`src/rtl/ysyx_22051013_lsu_pkg.sv`:
```
// ysyx_22051013_lsu_pkg
// Shared definitions for the load/store unit:
//   - mem_ctl access codes (same encoding the decoder emits)
//   - controller FSM state encoding
//   - access-size type and helpers (store/load/signedness/size decode)
package ysyx_22051013_lsu_pkg;

    localparam logic [3:0] MC_NONE = 4'b0000;
    localparam logic [3:0] MC_SB   = 4'b0001;
    localparam logic [3:0] MC_SH   = 4'b0010;
    localparam logic [3:0] MC_SW   = 4'b0100;
    localparam logic [3:0] MC_SD   = 4'b0101;
    localparam logic [3:0] MC_LB   = 4'b1001;
    localparam logic [3:0] MC_LH   = 4'b1010;
    localparam logic [3:0] MC_LW   = 4'b1011;
    localparam logic [3:0] MC_LD   = 4'b1100;
    localparam logic [3:0] MC_LBU  = 4'b1101;
    localparam logic [3:0] MC_LHU  = 4'b1110;
    localparam logic [3:0] MC_LWU  = 4'b1111;

    typedef enum logic [1:0] {
        ST_IDLE = 2'd0,
        ST_REQ  = 2'd1,
        ST_WAIT = 2'd2,
        ST_RESP = 2'd3
    } lsu_state_t;

    typedef enum logic [1:0] {
        SZ_B = 2'd0,
        SZ_H = 2'd1,
        SZ_W = 2'd2,
        SZ_D = 2'd3
    } acc_size_t;

    function automatic logic is_store(input logic [3:0] c);
        return (c == MC_SB) || (c == MC_SH) || (c == MC_SW) || (c == MC_SD);
    endfunction

    function automatic logic is_load(input logic [3:0] c);
        return (c == MC_LB) || (c == MC_LH) || (c == MC_LW) || (c == MC_LD) ||
               (c == MC_LBU) || (c == MC_LHU) || (c == MC_LWU);
    endfunction

    // Unlisted codes (e.g. 0011, 1000) fall out as "none".
    function automatic logic is_access(input logic [3:0] c);
        return is_store(c) || is_load(c);
    endfunction

    function automatic logic is_signed_load(input logic [3:0] c);
        return (c == MC_LB) || (c == MC_LH) || (c == MC_LW) || (c == MC_LD);
    endfunction

    function automatic acc_size_t acc_size(input logic [3:0] c);
        acc_size_t s;
        case (c)
            MC_SH, MC_LH, MC_LHU: s = SZ_H;
            MC_SW, MC_LW, MC_LWU: s = SZ_W;
            MC_SD, MC_LD:         s = SZ_D;
            default:              s = SZ_B;
        endcase
        return s;
    endfunction

    // Low address bits that must be zero for a naturally aligned access.
    function automatic logic [2:0] size_mask(input acc_size_t s);
        logic [2:0] m;
        case (s)
            SZ_H:    m = 3'b001;
            SZ_W:    m = 3'b011;
            SZ_D:    m = 3'b111;
            default: m = 3'b000;
        endcase
        return m;
    endfunction

endpackage

```
`src/rtl/ysyx_22051013_lsu_align.sv`:
```
// ysyx_22051013_lsu_align
// Combinational lane logic for the LSU. Store path: byte mask and data
// shifted into the 8-byte memory word. Load path: extract the addressed
// lanes from the memory word and sign/zero extend.
// The lane offset is always forced to the access's natural alignment; when
// the misalign checker is on, misaligned accesses never get here anyway.
// Ports:
//   mem_ctl     in  4   access code
//   off         in  3   byte offset within the 8-byte word (addr[2:0])
//   wdata       in  64  right-aligned store data
//   dmem_rdata  in  64  raw memory word
//   wmask       out 8   store byte mask (0 for loads / none)
//   wdata_lane  out 64  store data shifted to its lanes
//   rdata_ext   out 64  extended load result (0 for non-loads)
module ysyx_22051013_lsu_align
    import ysyx_22051013_lsu_pkg::*;
(
    input  logic [3:0]  mem_ctl,
    input  logic [2:0]  off,
    input  logic [63:0] wdata,
    input  logic [63:0] dmem_rdata,
    output logic [7:0]  wmask,
    output logic [63:0] wdata_lane,
    output logic [63:0] rdata_ext
);

    acc_size_t   sz;
    logic [2:0]  off_eff;
    logic [5:0]  bit_sh;
    logic [63:0] rd_sh;
    logic        sgn;

    assign sz         = acc_size(mem_ctl);
    assign off_eff    = off & ~size_mask(sz);
    assign bit_sh     = {off_eff, 3'b000};
    assign wdata_lane = wdata << bit_sh;
    assign rd_sh      = dmem_rdata >> bit_sh;
    assign sgn        = is_signed_load(mem_ctl);

    always_comb begin
        wmask = 8'h00;
        if (is_store(mem_ctl)) begin
            case (sz)
                SZ_B:    wmask = 8'h01 << off_eff;
                SZ_H:    wmask = 8'h03 << off_eff;
                SZ_W:    wmask = 8'h0F << off_eff;
                default: wmask = 8'hFF;
            endcase
        end
    end

    always_comb begin
        rdata_ext = 64'd0;
        if (is_load(mem_ctl)) begin
            case (sz)
                SZ_B:    rdata_ext = {{56{sgn & rd_sh[7]}},  rd_sh[7:0]};
                SZ_H:    rdata_ext = {{48{sgn & rd_sh[15]}}, rd_sh[15:0]};
                SZ_W:    rdata_ext = {{32{sgn & rd_sh[31]}}, rd_sh[31:0]};
                default: rdata_ext = rd_sh;
            endcase
        end
    end

endmodule

```
`src/rtl/ysyx_22051013_lsu_ctrl.sv`:
```
// ysyx_22051013_lsu_ctrl
// Load/store controller between EXU and the data-memory port. Accepts one
// access at a time, issues a valid/ready request, waits for the response
// (which also acknowledges stores) and returns a one-cycle completion pulse
// with the extended load data.
// Build option: YSYX_22051013_MISALIGN_CHK_EN -- when defined, accesses not
// aligned to their size complete immediately with misalign=1 and no memory
// traffic; otherwise misalign is 0 and the offset is forced aligned.
// Ports:
//   clk, rst (async, active high)
//   req_valid/req_ready, mem_ctl, addr, wdata      : request from EXU
//   resp_valid, rdata, misalign                    : completion to WB
//   dmem_req_valid/dmem_req_ready, dmem_we,
//   dmem_addr, dmem_wdata, dmem_wmask              : memory request
//   dmem_rsp_valid, dmem_rdata                     : memory response
//
// state   | meaning
// IDLE    | ready for a new access
// REQ     | memory request presented, waiting for dmem_req_ready
// WAIT    | request accepted, waiting for dmem_rsp_valid
// RESP    | one-cycle completion pulse to write-back
module ysyx_22051013_lsu_ctrl
    import ysyx_22051013_lsu_pkg::*;
#(
    parameter int AW = 64
) (
    input  logic          clk,
    input  logic          rst,
    input  logic          req_valid,
    output logic          req_ready,
    input  logic [3:0]    mem_ctl,
    input  logic [AW-1:0] addr,
    input  logic [63:0]   wdata,
    output logic          resp_valid,
    output logic [63:0]   rdata,
    output logic          misalign,
    output logic          dmem_req_valid,
    input  logic          dmem_req_ready,
    output logic          dmem_we,
    output logic [AW-1:0] dmem_addr,
    output logic [63:0]   dmem_wdata,
    output logic [7:0]    dmem_wmask,
    input  logic          dmem_rsp_valid,
    input  logic [63:0]   dmem_rdata
);

    lsu_state_t    state;
    logic [3:0]    ctl_q;
    logic [AW-1:0] addr_q;
    logic [63:0]   wdata_q;
    logic [63:0]   rdata_ext;
    logic          mis_in;

`ifdef YSYX_22051013_MISALIGN_CHK_EN
    assign mis_in = is_access(mem_ctl) &&
                    ((addr[2:0] & size_mask(acc_size(mem_ctl))) != 3'b000);
`else
    assign mis_in = 1'b0;
`endif

    // Payload comes straight from the captured request, so it stays stable
    // for the whole REQ phase regardless of what EXU drives meanwhile.
    ysyx_22051013_lsu_align u_align (
        .mem_ctl    (ctl_q),
        .off        (addr_q[2:0]),
        .wdata      (wdata_q),
        .dmem_rdata (dmem_rdata),
        .wmask      (dmem_wmask),
        .wdata_lane (dmem_wdata),
        .rdata_ext  (rdata_ext)
    );

    assign dmem_addr = {addr_q[AW-1:3], 3'b000};
    assign dmem_we   = is_store(ctl_q);

    always_ff @(posedge clk or posedge rst) begin
        if (rst) begin
            state          <= ST_IDLE;
            ctl_q          <= MC_NONE;
            addr_q         <= '0;
            wdata_q        <= '0;
            req_ready      <= 1'b1;
            resp_valid     <= 1'b0;
            rdata          <= '0;
            misalign       <= 1'b0;
            dmem_req_valid <= 1'b0;
        end else begin
            case (state)
                ST_IDLE: begin
                    if (req_valid) begin
                        req_ready <= 1'b0;
                        // None and misaligned accesses keep ctl_q at none so
                        // the payload shows no store mask while idle.
                        if (!is_access(mem_ctl) || mis_in) begin
                            ctl_q      <= MC_NONE;
                            addr_q     <= addr;
                            wdata_q    <= wdata;
                            state      <= ST_RESP;
                            resp_valid <= 1'b1;
                            rdata      <= '0;
                            misalign   <= mis_in;
                        end else begin
                            ctl_q          <= mem_ctl;
                            addr_q         <= addr;
                            wdata_q        <= wdata;
                            state          <= ST_REQ;
                            dmem_req_valid <= 1'b1;
                        end
                    end
                end
                ST_REQ: begin
                    if (dmem_req_ready) begin
                        dmem_req_valid <= 1'b0;
                        state          <= ST_WAIT;
                    end
                end
                ST_WAIT: begin
                    if (dmem_rsp_valid) begin
                        rdata      <= rdata_ext;
                        misalign   <= 1'b0;
                        resp_valid <= 1'b1;
                        state      <= ST_RESP;
                    end
                end
                ST_RESP: begin
                    resp_valid <= 1'b0;
                    req_ready  <= 1'b1;
                    state      <= ST_IDLE;
                end
                default: begin
                    state <= ST_IDLE;
                end
            endcase
        end
    end

endmodule
```
`config.mk`:
```
export PLATFORM = ihp-sg13g2
export DESIGN_NAME = ysyx_22051013_lsu_ctrl
export DESIGN_NICKNAME = d
export VERILOG_FILES = /design/src/rtl/ysyx_22051013_lsu_pkg.sv /design/src/rtl/ysyx_22051013_lsu_align.sv /design/src/rtl/ysyx_22051013_lsu_ctrl.sv
export SDC_FILE = /design/constraint.sdc
export NUM_CORES = 1
export LEC_CHECK = 0
export ABC_AREA = 1
export CAP_MARGIN = 20
export CORE_ASPECT_RATIO = 1.1
export CORE_MARGIN = 20
export CORE_UTILIZATION = 64
export DETAILED_ROUTE_END_ITERATION = 10
export DONT_BUFFER_PORTS = 1
export GPL_TIMING_DRIVEN = 0
export HOLD_SLACK_MARGIN = 0.02
export PLACE_DENSITY_LB_ADDON = 0.1
export SLEW_MARGIN = 20
export SYNTH_ARGS = -nofsm -noshare
export SYNTH_HDL_FRONTEND = slang
export SYNTH_SLANG_ARGS = --single-unit
```
`constraint.sdc`:
```
create_clock -name clk -period 5 [get_ports clk]
set_clock_uncertainty 0.15 [all_clocks]
set_input_delay 0.25 -clock clk [delete_from_list [all_inputs] [get_ports clk]]
set_output_delay 0.25 -clock clk [all_outputs]
set_load 0.03 [all_outputs]
```
Yosys cells after proc, flatten, opt, wreduce, memory -nomap -nowiden
Memory sizes are Yosys's and may differ from the RTL's.
Cells that the tools add are included.
W data, S select, Z words.
{"block": "word_totals", "output_inout_bits": 205, "word_cells": 113, "in_bits": 201, "rom_bits": 32, "mem_count": 1, "reg_bits": 202}
{"block": "classes", "shifts": 5, "bitwise_logic": 5, "muxes": 29, "n_reduce_logical": 31, "eq_ne": 33}
{"memory": "(name not given)", "words": 16, "word_bits": 2, "read_ports": 1, "rd_ports_with_merged_regs": 0, "wr": 0, "line_no": "ysyx_22051013_lsu_pkg.sv:55", "text": "case (c)"}
{"operator": "$mux W64", "n": 4}
{"operator": "$pmux W64 S3", "n": 1}
{"operator": "$pmux W64 S2", "n": 1}
{"operator": "$shl A64 B6 Y64", "n": 1}
{"operator": "$shr A64 B6 Y64", "n": 1}
{"operator": "$eq A4 B4 Y1 const B", "n": 14}
{"operator": "$pmux W8 S3", "n": 1}
{"operator": "$logic_or A1 B1 Y1", "n": 19}
{"operator": "$eq A4 B3 Y1 const B", "n": 4}
{"operator": "$reduce_and A4 Y1", "n": 3}
{"operator": "$mux W1", "n": 10}
{"operator": "$ne A2 B2 Y1 const B", "n": 5}
{"operator": "$pmux W3 S3", "n": 1}
{"operator": "$eq A2 B2 Y1 const B", "n": 4}
{"operator": "$eq A4 B1 Y1 const B", "n": 2}
{"operator": "$eq A4 B2 Y1 const B", "n": 2}
{"operator": "$mux W2", "n": 4}
{"operator": "$mux W8", "n": 1}
{"operator": "$pmux W2 S4", "n": 1}
{"operator": "$shl A1 B3 Y8 const A", "n": 1}
{"operator": "$shl A2 B3 Y8 const A", "n": 1}
{"operator": "$shl A4 B3 Y8 const A", "n": 1}
{"operator": "$pmux W1 S2", "n": 3}
{"operator": "$reduce_bool A2 Y1", "n": 3}
{"operator": "other kinds (10)", "n": 15}

Longest topological paths before layout
Gate-level depths: netlist (run 1).
{"block": "logic_depth", "depth_word": 11, "ltp_mapped": 20, "ltp_nobuf": 18}

Modules after synthesis
A second synthesis (run 1) with hierarchy kept.
{"block": "hier_totals", "hier_cells": 1615, "area_unflattened_um2": 24245.2}
{"mod": "ysyx_22051013_lsu_ctrl", "cells_per_inst": 746, "instances": 1, "area_each_um2": 16440.3, "seq_area_each_um2": 9846.7}
{"mod": "ysyx_22051013_lsu_align", "cells_per_inst": 869, "instances": 1, "area_each_um2": 7804.9, "seq_area_each_um2": 0.0}

Worst setup path after synthesis (run 1)
No wires, ideal clock.
{"block": "synth_path", "kind": "register to output", "startpoint": "register ctl_q[0]", "endpoint": "output dmem_wdata[59]", "slack_ns": 3.072, "n_path_buf": 5, "t_arrival_ns": 1.528, "t_required_ns": 4.600, "path_stages_with_launch": 16, "cell_sequence": "dfrbpq_1 > inv_4 > nand2_1 > nand2_1 > nand2_1 > nand2_2 > buf_8 > inv_4 > nand2_2 > buf_8 > inv_4 > buf_4 > buf_4 > buf_2 > mux2_1 > o21ai_1"}
{"block": "synth_between", "elab_chain_cells": 6, "elab_cells_between_ends": 8, "classes_between": "3 x eq/ne; 1 x shift; 1 x mux; 2 x bitwise; 1 x memory"}
{"item": "from (decl)", "line_no": "ysyx_22051013_lsu_ctrl.sv:48", "text": "logic [3:0] ctl_q;"}
{"item": "from (signal assigned)", "line_no": "ysyx_22051013_lsu_ctrl.sv:103", "text": "ctl_q <= mem_ctl;"}
{"item": "$mem_v2 Z16 W2 (*)"}
{"item": "$eq A2 B2 Y1 or $eq A2 B1 Y1 (tied branches)", "line_no": "ysyx_22051013_lsu_pkg.sv:67", "text": "case (s)"}
{"item": "$pmux W3 S3 (*)", "line_no": "ysyx_22051013_lsu_pkg.sv:67"}
{"item": "$not A3 Y3 (*)", "line_no": "ysyx_22051013_lsu_align.sv:34", "text": "assign off_eff = off & ~size_mask(sz);"}
{"item": "$and A3 B3 Y3 (*)", "line_no": "ysyx_22051013_lsu_align.sv:34"}
{"item": "$shl A64 B6 Y64 (*)", "line_no": "ysyx_22051013_lsu_align.sv:36", "text": "assign wdata_lane = wdata << bit_sh;"}
{"item": "to (decl)", "line_no": "ysyx_22051013_lsu_ctrl.sv:41", "text": "output logic [63:0] dmem_wdata,"}
Every way passes the cells marked *; elsewhere a longest branch is shown, timed or not.

Worst setup path in the final report (run 1)
{"block": "layout_path", "startpoint": "register ctl_q[0]", "endpoint": "output dmem_wdata[56]"}
The elaborated chain is that of the path after synthesis.

==> results of run 1 <==
-- stage by stage --
step	cell area, sq um	hold slack (ns)	setup WS, ns	cells
after floorplan	22200	0.119	0.985	1603
after global placement	22200	0.132	-0.144	1603
after detailed placement	23300	0.136	1.65	1748
after CTS	26900	0.0203	1.29	1919
after global routing	26900	0.0311	1.02	1921
final	26900	0.0418	1.15	1921
-- final cells by class --
type / count / area [sq um]
tie: 4 / 29.0
sequential: 201 / 9850
clock buffer: 34 / 1430
multi-input combinational: 1092 / 9940
buffer: 184 / 1680
clock inverter: 1 / 5.44
inverter: 122 / 708
timing repair buffer: 283 / 3290
fill: 1257 / 6550
-- logic make-up after synthesis --
logic type	Yosys count	synth area share
mux	82	0.0671
flops	201	0.444
buf+inv	306	0.108
simple gates	653	0.232
other cells	1	0.000327
compound gates	357	0.149
-- repair_timing --
item                      in CTS  in global routing
hold endpoints to repair     136                  0
setup buffers                  0                  0
hold buffers                 136                  0
resized for setup              0                  0
-- critical path, delay by kind of cell, from the launching register on --
| kind | cells | cell delay (ns) |
|---|---|---|
| AND/OR/NAND/NOR | 6 | 0.41 |
| AO/OA/AOI/OAI | 1 | 0.32 |
| flip-flops | 1 | 0.21 |
| buffers and inverters | 15 | 2.23 |
-- Yosys cell counts, drive strengths merged --
cell type	number
nor2b	6
nand2	343
a221oi	2
nor3	8
a22oi	11
dfrbpq	201
tielo	1
nand3	75
nand4	34
mux2	82
buf	184
nor2	140
nand2b	33
o21ai	190
a21o	11
and2	14
a21oi	143
inv	122
-- sequential cells by signal, summed over array words and instances (netlist names) --
name            count
addr_q             64
ctl_q               4
dmem_req_valid      1
rdata              64
req_ready           1
resp_valid          1
state               2
wdata_q            64
-- layer usage --
metal / global-route usage / vias to the layer above
Metal1: - / 5994
Metal2: 0.487 / 6530
Metal3: 0.263 / 1389
Metal4: 0.0453 / 132
Metal5: 0.00263 / -
-- worst max-delay path by stage --
stage,from,endpoint
after floorplan,rst,addr_q[0]$_DFFE_PP0P_
after global placement,rst,rdata[49]$_DFFE_PP0P_
after detailed placement,ctl_q[0]$_DFFE_PP0P_,dmem_wdata[56]
after CTS,ctl_q[0]$_DFFE_PP0P_,dmem_wdata[56]
after global routing,ctl_q[0]$_DFFE_PP0P_,dmem_wdata[56]
final,ctl_q[0]$_DFFE_PP0P_,dmem_wdata[56]
==> impl_metrics.env, run 1 <==
export IMPL_cp_start_kind="flop"
export IMPL_clock_sink_count=201
export IMPL_first_global_vias=12885
export IMPL_syn_area_per_cell_sq_um=13.9
export IMPL_grt_start_max_net_pins=11
export IMPL_synthToLayoutAreaGrowth_pct=21.4
export IMPL_cts_inserted_buffers=31
export IMPL_antenna_found_initial=0
export IMPL_reg2regPathDepth=21
export IMPL_metal4_wirelength_microns=12100
export IMPL_netlist_top_cells_area="dfrbpq_1 44%, nand2_1 11%, o21ai_1 7.8%, mux2_1 6.7%, a21oi_1 5.8%"
export IMPL_cts_htree_levels=2
export IMPL_nNetsFinal=2120
export IMPL_rr_startpoint="ctl_q[0]$_DFFE_PP0P_"
export IMPL_synth_top_cell_area_share=0.444
export IMPL_timing_critical_path_mode_cell="buf_1"
export IMPL_die_h_microns=235
export IMPL_shortest_clock_period_the_worst_path_allows_after_layout_ns=3.85
export IMPL_post_route_cells_drive_above_1_share=0.0604
export IMPL_slowest_delay_ns=0.32
export IMPL_drt_metal2_wl_microns=34500
export IMPL_routed_length_on_metal3_microns=30200
export IMPL_synth_warning_count=1
export IMPL_hold_depth=4
export IMPL_cts_root_cell="buf_8"
export IMPL_synth_ff_latch_count=201
export IMPL_cp_cell_sequence="inv_4 > nand2_1 > nand2_1 > nand2_1 > nand2_2 > buf_8 > buf_1 > inv_4 > nand2_2 > buf_8 > buf_1 > inv_4 > buf_4 > buf_1 > buf_4 > buf_1 > buf_2 > buf_1 > buf_4 > buf_1 > nand2b_1 > a22oi_1"
export IMPL_firstDrtPassIters=5
export IMPL_insertedDiodeCount=0
export IMPL_vias=14045
export IMPL_area_of_the_placeable_core_sq_mm=0.0335
export IMPL_max_slew_worst_pin_slew_ns=0.492
export IMPL_ys_seq_area_frac=0.444
export IMPL_boundaryPins=406
export IMPL_grt_use_total=0.191
export IMPL_clk_pin_slew_worst_paths_ns=0.03
export IMPL_arrival_ns=3.45
export IMPL_postSynthCellCount=1600
export IMPL_synth_largest_area_cell="dfrbpq_1"
export IMPL_mostFrequentLayoutCells="338 x nand2_1, 266 x buf_1, 201 x dfrbpq_1"
export IMPL_placementRows=50
export IMPL_totalNegativeSetupSlack_ns=0
export IMPL_finalHoldViolations=0
export IMPL_worstSkewPairLatency_ns=0.30
export IMPL_vias_per_inst=7.31
export IMPL_post_dp_hpwl_microns=56000
export IMPL_synthesis_area_sq_mm=0.0222
export IMPL_initial_core_util=0.663
export IMPL_worst_hold_path_endpoint="rdata[60]$_DFFE_PP0P_"
export IMPL_hold_path_class="primary input to flop"
export IMPL_fanout_violations=0
export IMPL_setup_viol=0
export IMPL_finalWirelength_microns=77700
export IMPL_first_iter_violations=1789
export IMPL_die_w_microns=217
export IMPL_layout_core_utilization=0.804
export IMPL_wl_per_cell_microns=40.5
export IMPL_grt_overflow_total=0
export IMPL_outcome="finished clean"
export IMPL_rr_endpoint="rdata[27]$_DFFE_PP0P_"
export IMPL_critical_path_slowest_cell="a22oi_1"
export IMPL_drc=0
export IMPL_yosysUniqueCellTypes=27
export IMPL_timing_worst_setup_path_type="flop to output port"
export IMPL_cts_buffer_depth=3
export IMPL_drt_antenna_violating_nets=0
export IMPL_data_required_time_of_the_worst_path_ns=4.60
export IMPL_tapCellCount=0
export IMPL_slew_viol_final=0
export IMPL_highest_layer="Metal5"
export IMPL_critical_path_fanout_max=8
export IMPL_timing_reg2reg_setup_slack_ns=2.25
export IMPL_endpoint_kind="output port"
export IMPL_rsz_0062_raised_after_global_routing="false"
export IMPL_tritoncts="done"
export IMPL_final_common_cell="nand2_1"
export IMPL_die_area_sq_mm=0.0512
export IMPL_timing_max_cap_violations=0
export IMPL_first_pass_grt_wire_length_microns=108000
export IMPL_port_buffer_count=0
export IMPL_holdCritStartpoint="dmem_rdata[60]"
export IMPL_gpl_final_weighted_congestion=0.626
export IMPL_maxClockFrequency_mhz=260
export IMPL_timing_final_crit_share=0.771
export IMPL_slew_headroom=0.804
Power of run 1 is not shown: default switching activity piles up to over one toggle a cycle in this logic, so the estimate is an artifact.
==> run 2, diff against run 1 <==
--- a/config.mk
+++ b/config.mk
@@ -5,11 +5,11 @@
 export SDC_FILE = /design/constraint.sdc
 export NUM_CORES = 1
 export LEC_CHECK = 0
-export ABC_AREA = 1
+export ABC_AREA = 0
 export CAP_MARGIN = 20
 export CORE_ASPECT_RATIO = 1.1
 export CORE_MARGIN = 20
-export CORE_UTILIZATION = 64
+export CORE_UTILIZATION = 57
 export DETAILED_ROUTE_END_ITERATION = 10
 export DONT_BUFFER_PORTS = 1
 export GPL_TIMING_DRIVEN = 0
==> constraint.sdc (replaced) <==
create_clock -name clk -period 3.17 [get_ports clk]
set_clock_uncertainty 0.15 [all_clocks]
set_input_delay 0.1585 -clock clk [delete_from_list [all_inputs] [get_ports clk]]
set_output_delay 0.1585 -clock clk [all_outputs]
set_load 0.03 [all_outputs]
==> run 2 against run 1 <==
Effect of this change:
- critical path depth is 7 lower
- clock-buffer cell count unchanged
- synthesized cell count decreased by 28%
- via count is 22% lower
- die area increased by 6.7%
- final cell count is 22% lower
- register-to-register slack worse by 1.9 ns
- hold slack worse by 0.0045 ns
- first-iteration DRC count decreased by 42%
==> impl_metrics.env, run 2 <==
export IMPL_reg_largest_list="addr_q: 64 flops, rdata: 64 flops, wdata_q: 64 flops"
export IMPL_maxClockFrequency_mhz=330
export IMPL_boundaryPins=406
export IMPL_grt_start_max_net_pins=11
export IMPL_grt_overflow_total=0
export IMPL_timing_final_crit_share=0.956
export IMPL_post_route_cells_drive_above_1_share=0.0622
export IMPL_part_of_the_total_power_dissipated_in_sequential_elements=0.362
export IMPL_dp_worst_setup_slack_ns=0.197
export IMPL_die_w_microns=225
export IMPL_synthFlopType="dfrbpq_1"
export IMPL_cts_buffer_depth=3
export IMPL_cts_inserted_buffers=31
export IMPL_placementRows=53
export IMPL_commonest_cells_in_the_netlist="266 x mux2_1, 201 x dfrbpq_1, 129 x buf_1"
export IMPL_synthesis_area_sq_mm=0.0214
export IMPL_setup_viol=0
export IMPL_cts_root_cell="buf_8"
export IMPL_cell_internal_pwr_uw=9190
export IMPL_firstDrtPassIters=5
export IMPL_hold_path_class="primary input to flop"
export IMPL_grt_use_total=0.164
export IMPL_clk_pin_slew_worst_paths_ns=0.03
export IMPL_ys_seq_area_frac=0.461
export IMPL_port_buffer_count=0
export IMPL_total_power_divided_by_cell_area_mw_per_mm2=567
export IMPL_power_uw=15100
export IMPL_synth_largest_area_cell="dfrbpq_1"
export IMPL_post_dp_hpwl_microns=53500
export IMPL_critical_path_fanout_max=8
export IMPL_max_slew_worst_pin_slew_ns=0.520
export IMPL_post_cts_setup_buffers=0
export IMPL_nNetsFinal=1695
export IMPL_arrival_ns=2.72
export IMPL_synthToLayoutAreaGrowth_pct=25.0
export IMPL_slew_headroom=0.793
export IMPL_leakagePower_uw=0.884
export IMPL_synth_ff_latch_count=201
export IMPL_drt_antenna_violating_nets=0
export IMPL_reg2regPathDepth=16
export IMPL_endpoint_kind="output port"
export IMPL_power_frac_comb=0.492
export IMPL_outcome="finished clean"
export IMPL_first_global_vias=10954
export IMPL_cp_start_kind="flop"
export IMPL_synth_most_common_cell="mux2_1"
export IMPL_power_net_switching_uw=5950
export IMPL_drt_metal2_wl_microns=33700
export IMPL_die_area_sq_mm=0.0546
export IMPL_netlist_top_cells_area="dfrbpq_1 46%, mux2_1 23%, a22oi_1 4.5%, buf_1 4.4%, nand2_1 3.1%"
export IMPL_clock_sink_count=201
export IMPL_routed_length_on_metal3_microns=29800
export IMPL_slew_viol_final=0
export IMPL_max_vdd_ir_drop_uv=10600
export IMPL_tapCellCount=0
export IMPL_first_iter_violations=1037
export IMPL_die_h_microns=243
export IMPL_cts_htree_levels=2
export IMPL_yosysUniqueCellTypes=37
export IMPL_synth_top_cell_area_share=0.461
export IMPL_drc=0
export IMPL_detailed_place_area_sq_mm=0.0223
export IMPL_layout_core_utilization=0.723
export IMPL_vias_per_inst=7.29
export IMPL_initial_core_util=0.579
export IMPL_timing_max_cap_violations=0
export IMPL_mostFrequentLayoutCells="266 x mux2_1, 246 x buf_1, 201 x dfrbpq_1"
export IMPL_syn_area_per_cell_sq_um=18.4
export IMPL_hold_depth=3
export IMPL_finalHoldViolations=0
export IMPL_gpl_final_weighted_congestion=0.628
export IMPL_finalWorstSetupSlack_ns=0.141
export IMPL_first_pass_grt_wire_length_microns=97500
export IMPL_area_of_the_placeable_core_sq_mm=0.0369
export IMPL_final_design_area_no_fill_sq_mm=0.0267
export IMPL_wl_per_cell_microns=46.4
export IMPL_final_common_cell="mux2_1"
export IMPL_data_required_time_of_the_worst_path_ns=2.86
export IMPL_tritoncts="done"
export IMPL_antenna_found_initial=5
export IMPL_shortest_clock_period_the_worst_path_allows_after_layout_ns=3.03
export IMPL_vias=10976
export IMPL_timing_worst_setup_path_type="flop to output port"
export IMPL_finalWirelength_microns=69900
export IMPL_fanout_violations=0
export IMPL_clk_network_pwr_share=0.146
export IMPL_fin_hold_ws_ns=0.0374
export IMPL_metal4_wirelength_microns=6350
export IMPL_synth_warning_count=1
export IMPL_worstSkewPairLatency_ns=0.31
export IMPL_switching_share=0.393
export IMPL_postSynthCellCount=1158
run 2: power by group through the flow:
stage,clock network [uW],logic [uW],registers [uW]
floorplan,0,5340,5250
global placement,0,6690,5470
detailed placement,0,7070,5450
CTS,2200,7280,5440
global route,2290,7860,5550
finish,2210,7450,5470
run 2: worst max-delay path: stages, from the launching register on:
cell and delay, ns:
dfrbpq_1 0.17, buf_4 0.10, buf_4 0.09, buf_1 0.16, nand2b_1 0.11, a21oi_1 0.08, o21ai_1 0.12, buf_2 0.14
buf_2 0.17, buf_4 0.15, buf_2 0.15, buf_1 0.16, buf_1 0.29, mux2_1 0.22, a22oi_1 0.12, inv_1 0.17
run 2: per-layer routing:
layer   track usage  part of all wire
Metal5            0            0.0019
Metal4       0.0280             0.091
Metal3        0.244              0.43
Metal2        0.408              0.48
run 2: path summary, 6_finish.rpt:
path,startpoint,endpoint,slack [ns]
max in group asynchronous,rst,rdata[32]$_DFFE_PP0P_,1.86
min in group asynchronous,rst,rdata[15]$_DFFE_PP0P_,0.24
worst min register to register,addr_q[40]$_DFFE_PP0P_,addr_q[40]$_DFFE_PP0P_,0.17
worst max-delay path,ctl_q[2]$_DFFE_PP0P_,dmem_wdata[33],0.14
worst min-delay path,dmem_rdata[52],rdata[12]$_DFFE_PP0P_,0.04
worst max register to register,ctl_q[3]$_DFFE_PP0P_,rdata[8]$_DFFE_PP0P_,0.36
run 2: cells by family (layout without fill, tap and decap cells):
group | after synthesis | after routing | share of synthesized area
xor gates and xnor gates | 2 | 2 | 0.00136
DFF | 201 | 201 | 0.461
buffers and inverters | 202 | 537 | 0.0768
AOI/OAI and AO/OA | 206 | 206 | 0.106
other | 1 | 13 | 0.000340
muxes | 278 | 278 | 0.247
and+or+nand+nor | 268 | 268 | 0.107
run 2: timing repair:
item                       4_1_cts  5_1_grt
gates cloned                     0        0
hold buffers                   177        0
hold endpoints to repair       174        0
pin swaps                        0        2
gates resized for setup          6        8
setup endpoints to repair       24       50
run 2: stage by stage:
step | setup TNS [ns] | std cells
floorplan | 0 | 1161
global placement | 0 | 1161
detailed placement | 0 | 1283
CTS | 0 | 1495
global route | -0.00888 | 1505
finish | 0 | 1505
run 2: final cells by class:
class | count | area (sq um)
antenna | 9 | 49.0
buffer | 165 | 1440
clock buffer | 34 | 1430
clock inverter | 1 | 5.44
fill | 1516 | 10200
inverter | 37 | 203
multi-input combinational | 754 | 9900
sequential | 201 | 9850
tie | 4 | 29.0
timing repair buffer | 300 | 3790
Note: power is estimated with default switching activity, not from simulation.
==> run 3, diff against run 2 <==
--- a/config.mk
+++ b/config.mk
@@ -9,7 +9,7 @@
 export CAP_MARGIN = 20
 export CORE_ASPECT_RATIO = 1.1
 export CORE_MARGIN = 20
-export CORE_UTILIZATION = 57
+export CORE_UTILIZATION = 58
 export DETAILED_ROUTE_END_ITERATION = 10
 export DONT_BUFFER_PORTS = 1
 export GPL_TIMING_DRIVEN = 0
@@ -18,4 +18,5 @@
 export SLEW_MARGIN = 20
 export SYNTH_ARGS = -nofsm -noshare
 export SYNTH_HDL_FRONTEND = slang
+export SYNTH_HIERARCHICAL = 1
 export SYNTH_SLANG_ARGS = --single-unit
==> run 3 against run 2 <==
Effect of this change:
- final cell count grew 4.2%
- flip-flop and latch count is the same
- hold slack gained 0.0079 ns
- utilization shrank 0.94 points
- synthesized cell count grew 7.8%
- clock-buffer cell count is the same
- largest cell class unchanged
==> impl_metrics.env, run 3 <==
export IMPL_critical_path_fanout_max=8
export IMPL_grt_use_total=0.158
export IMPL_postSynthCellCount=1248
export IMPL_post_dp_hpwl_microns=56100
export IMPL_synth_warning_count=4
export IMPL_firstDrtPassIters=5
export IMPL_worstSkewPairLatency_ns=0.30
export IMPL_first_iter_violations=1262
export IMPL_clock_sink_count=201
export IMPL_die_h_microns=251
export IMPL_detailed_place_area_sq_mm=0.0244
export IMPL_slowest_delay_ns=0.47
export IMPL_insertedDiodeCount=0
export IMPL_finalWirelength_microns=71900
export IMPL_outcome="finished clean"
export IMPL_wl_per_cell_microns=45.9
export IMPL_synth_ff_latch_count=201
export IMPL_path_delay_family="buffers and inverters"
export IMPL_yosysUniqueCellTypes=34
export IMPL_synth_largest_area_cell="dfrbpq_1"
export IMPL_synthToLayoutAreaGrowth_pct=21.2
export IMPL_timing_worst_setup_path_type="flop to output port"
export IMPL_fanout_violations=0
export IMPL_post_cts_setup_buffers=0
export IMPL_max_slew_worst_pin_slew_ns=0.538
export IMPL_commonest_cells_in_the_netlist="206 x mux2_1, 201 x dfrbpq_1, 100 x and2_1"
export IMPL_drc=0
export IMPL_nNetsFinal=1767
export IMPL_timing_max_cap_violations=0
export IMPL_cp_start_kind="flop"
export IMPL_syn_area_per_cell_sq_um=18.7
export IMPL_port_buffer_count=0
export IMPL_finalHoldViolations=0
export IMPL_slew_viol_final=0
export IMPL_crit_buf_inv=8
export IMPL_vias=11749
export IMPL_synthFlopType="dfrbpq_1"
export IMPL_antenna_found_initial=0
export IMPL_arrival_ns=2.81
export IMPL_clk_pin_slew_worst_paths_ns=0.03
export IMPL_cts_buffer_depth=3
export IMPL_gpl_final_weighted_congestion=0.627
export IMPL_drt_antenna_violating_nets=0
export IMPL_mostFrequentLayoutCells="207 x buf_1, 206 x mux2_1, 201 x dfrbpq_1"
export IMPL_cts_htree_levels=2
export IMPL_first_pass_grt_wire_length_microns=101000
export IMPL_synth_top_cell_area_share=0.421
export IMPL_die_area_sq_mm=0.0580
export IMPL_slew_headroom=0.786
export IMPL_shortest_clock_period_the_worst_path_allows_after_layout_ns=3.12
export IMPL_boundaryPins=406
export IMPL_data_required_time_of_the_worst_path_ns=2.86
export IMPL_endpoint_kind="output port"
export IMPL_rsz_0062_raised_after_global_routing="true"
export IMPL_reg_largest_list="addr_q: 64 flops, rdata: 64 flops, wdata_q: 64 flops"
export IMPL_grt_overflow_total=0
export IMPL_cts_root_cell="buf_8"
export IMPL_critical_path_slowest_cell="o21ai_1"
export IMPL_tapCellCount=0
export IMPL_timing_final_crit_share=0.985
export IMPL_synth_most_common_cell="mux2_1"
export IMPL_synthesis_area_sq_mm=0.0234
export IMPL_final_common_cell="buf_1"
export IMPL_maxClockFrequency_mhz=320
export IMPL_post_route_cells_drive_above_1_share=0.118
export IMPL_tritoncts="done"
export IMPL_vias_per_inst=7.49
export IMPL_cp_cell_sequence="buf_8 > buf_1 > mux2_1 > and2_1 > o21ai_1 > buf_2 > buf_2 > buf_4 > buf_1 > buf_2 > buf_1 > o21ai_1 > o21ai_1"
export IMPL_netlist_top_cells_area="dfrbpq_1 42%, mux2_1 16%, mux4_1 8.0%, and2_1 3.9%, a21o_1 3.7%"
export IMPL_initial_core_util=0.589
export IMPL_setup_viol=0
export IMPL_ys_seq_area_frac=0.421
export IMPL_die_w_microns=231
export IMPL_first_global_vias=11532
export IMPL_area_of_the_placeable_core_sq_mm=0.0397
export IMPL_grt_start_max_net_pins=11
export IMPL_placementRows=55
export IMPL_final_design_area_no_fill_sq_mm=0.0283
export IMPL_cts_inserted_buffers=31
export IMPL_hold_path_class="primary input to asynchronous set/reset pin"
run 3: logic make-up after synthesis:
kind of cell    count (synthesis)  share of synthesized area
compound gates                301                      0.136
simple gates                  288                      0.105
mux                           255                      0.240
flops                         201                      0.421
buf+inv                       200                     0.0964
xor+xnor                        2                    0.00124
other cells                     1                   0.000310
run 3: final timing paths:
| kind | from | endpoint | slack [ns] | cells past startpoint |
|---|---|---|---|---|
| setup / recovery | ctl_q[1]$_DFFE_PP0P_ | dmem_wdata[60] | 0.05 | 13 |
| hold / removal | rst | rdata[33]$_DFFE_PP0P_ | 0.05 | 2 |
| setup reg to reg | ctl_q[0]$_DFFE_PP0P_ | rdata[52]$_DFFE_PP0P_ | 0.16 | 19 |
| hold reg to reg | req_ready$_DFFE_PP1P_ | req_ready$_DFFE_PP1P_ | 0.15 | 2 |
| max in group asynchronous | rst | wdata_q[6]$_DFFE_PP0P_ | 1.76 | 6 |
| min in group clk | req_valid | wdata_q[35]$_DFFE_PP0P_ | 0.05 | 3 |
run 3: layer usage:
metal,track usage,routed length [microns],vias to the layer above
Metal2,0.396,33700,5729
Metal4,0.0204,7040,19
Metal1,-,-,5236
Metal3,0.238,31100,765
Metal5,0,71,-
run 3: cell type report:
class / count / area [sq um]
fillers: 1629 / 11400
clock inverters: 1 / 5.44
repair buffers: 282 / 3390
clock buffers: 34 / 1430
multi-input cells: 846 / 11400
tie cells: 4 / 29.0
inverters: 21 / 118
flip-flops and latches: 201 / 9850
plain buffers: 179 / 2140
run 3: per-stage QoR:
step	utilization	cells	hold WS (ns)	setup TNS (ns)	setup slack (ns)
2_1_floorplan	-	1251	0.114	0	0.924
3_3_place_gp	0.589	1251	0.117	0	0.277
3_5_place_dp	0.615	1388	0.121	-3.06	-0.257
4_1_cts	0.712	1567	0.0218	0	0.0123
5_1_grt	0.714	1568	0.0397	-0.00730	-0.00730
6_report	0.714	1568	0.0453	0	0.0486
run 3: repair_timing:
| action | CTS | global route |
|---|---|---|
| hold buffers | 144 | 0 |
| endpoints found under the hold margin | 140 | 0 |
| gates resized for setup | 21 | 21 |
| pin swaps | 2 | 3 |
| endpoints found under the setup margin | 56 | 47 |
Power of run 3 is left out for the same reason.
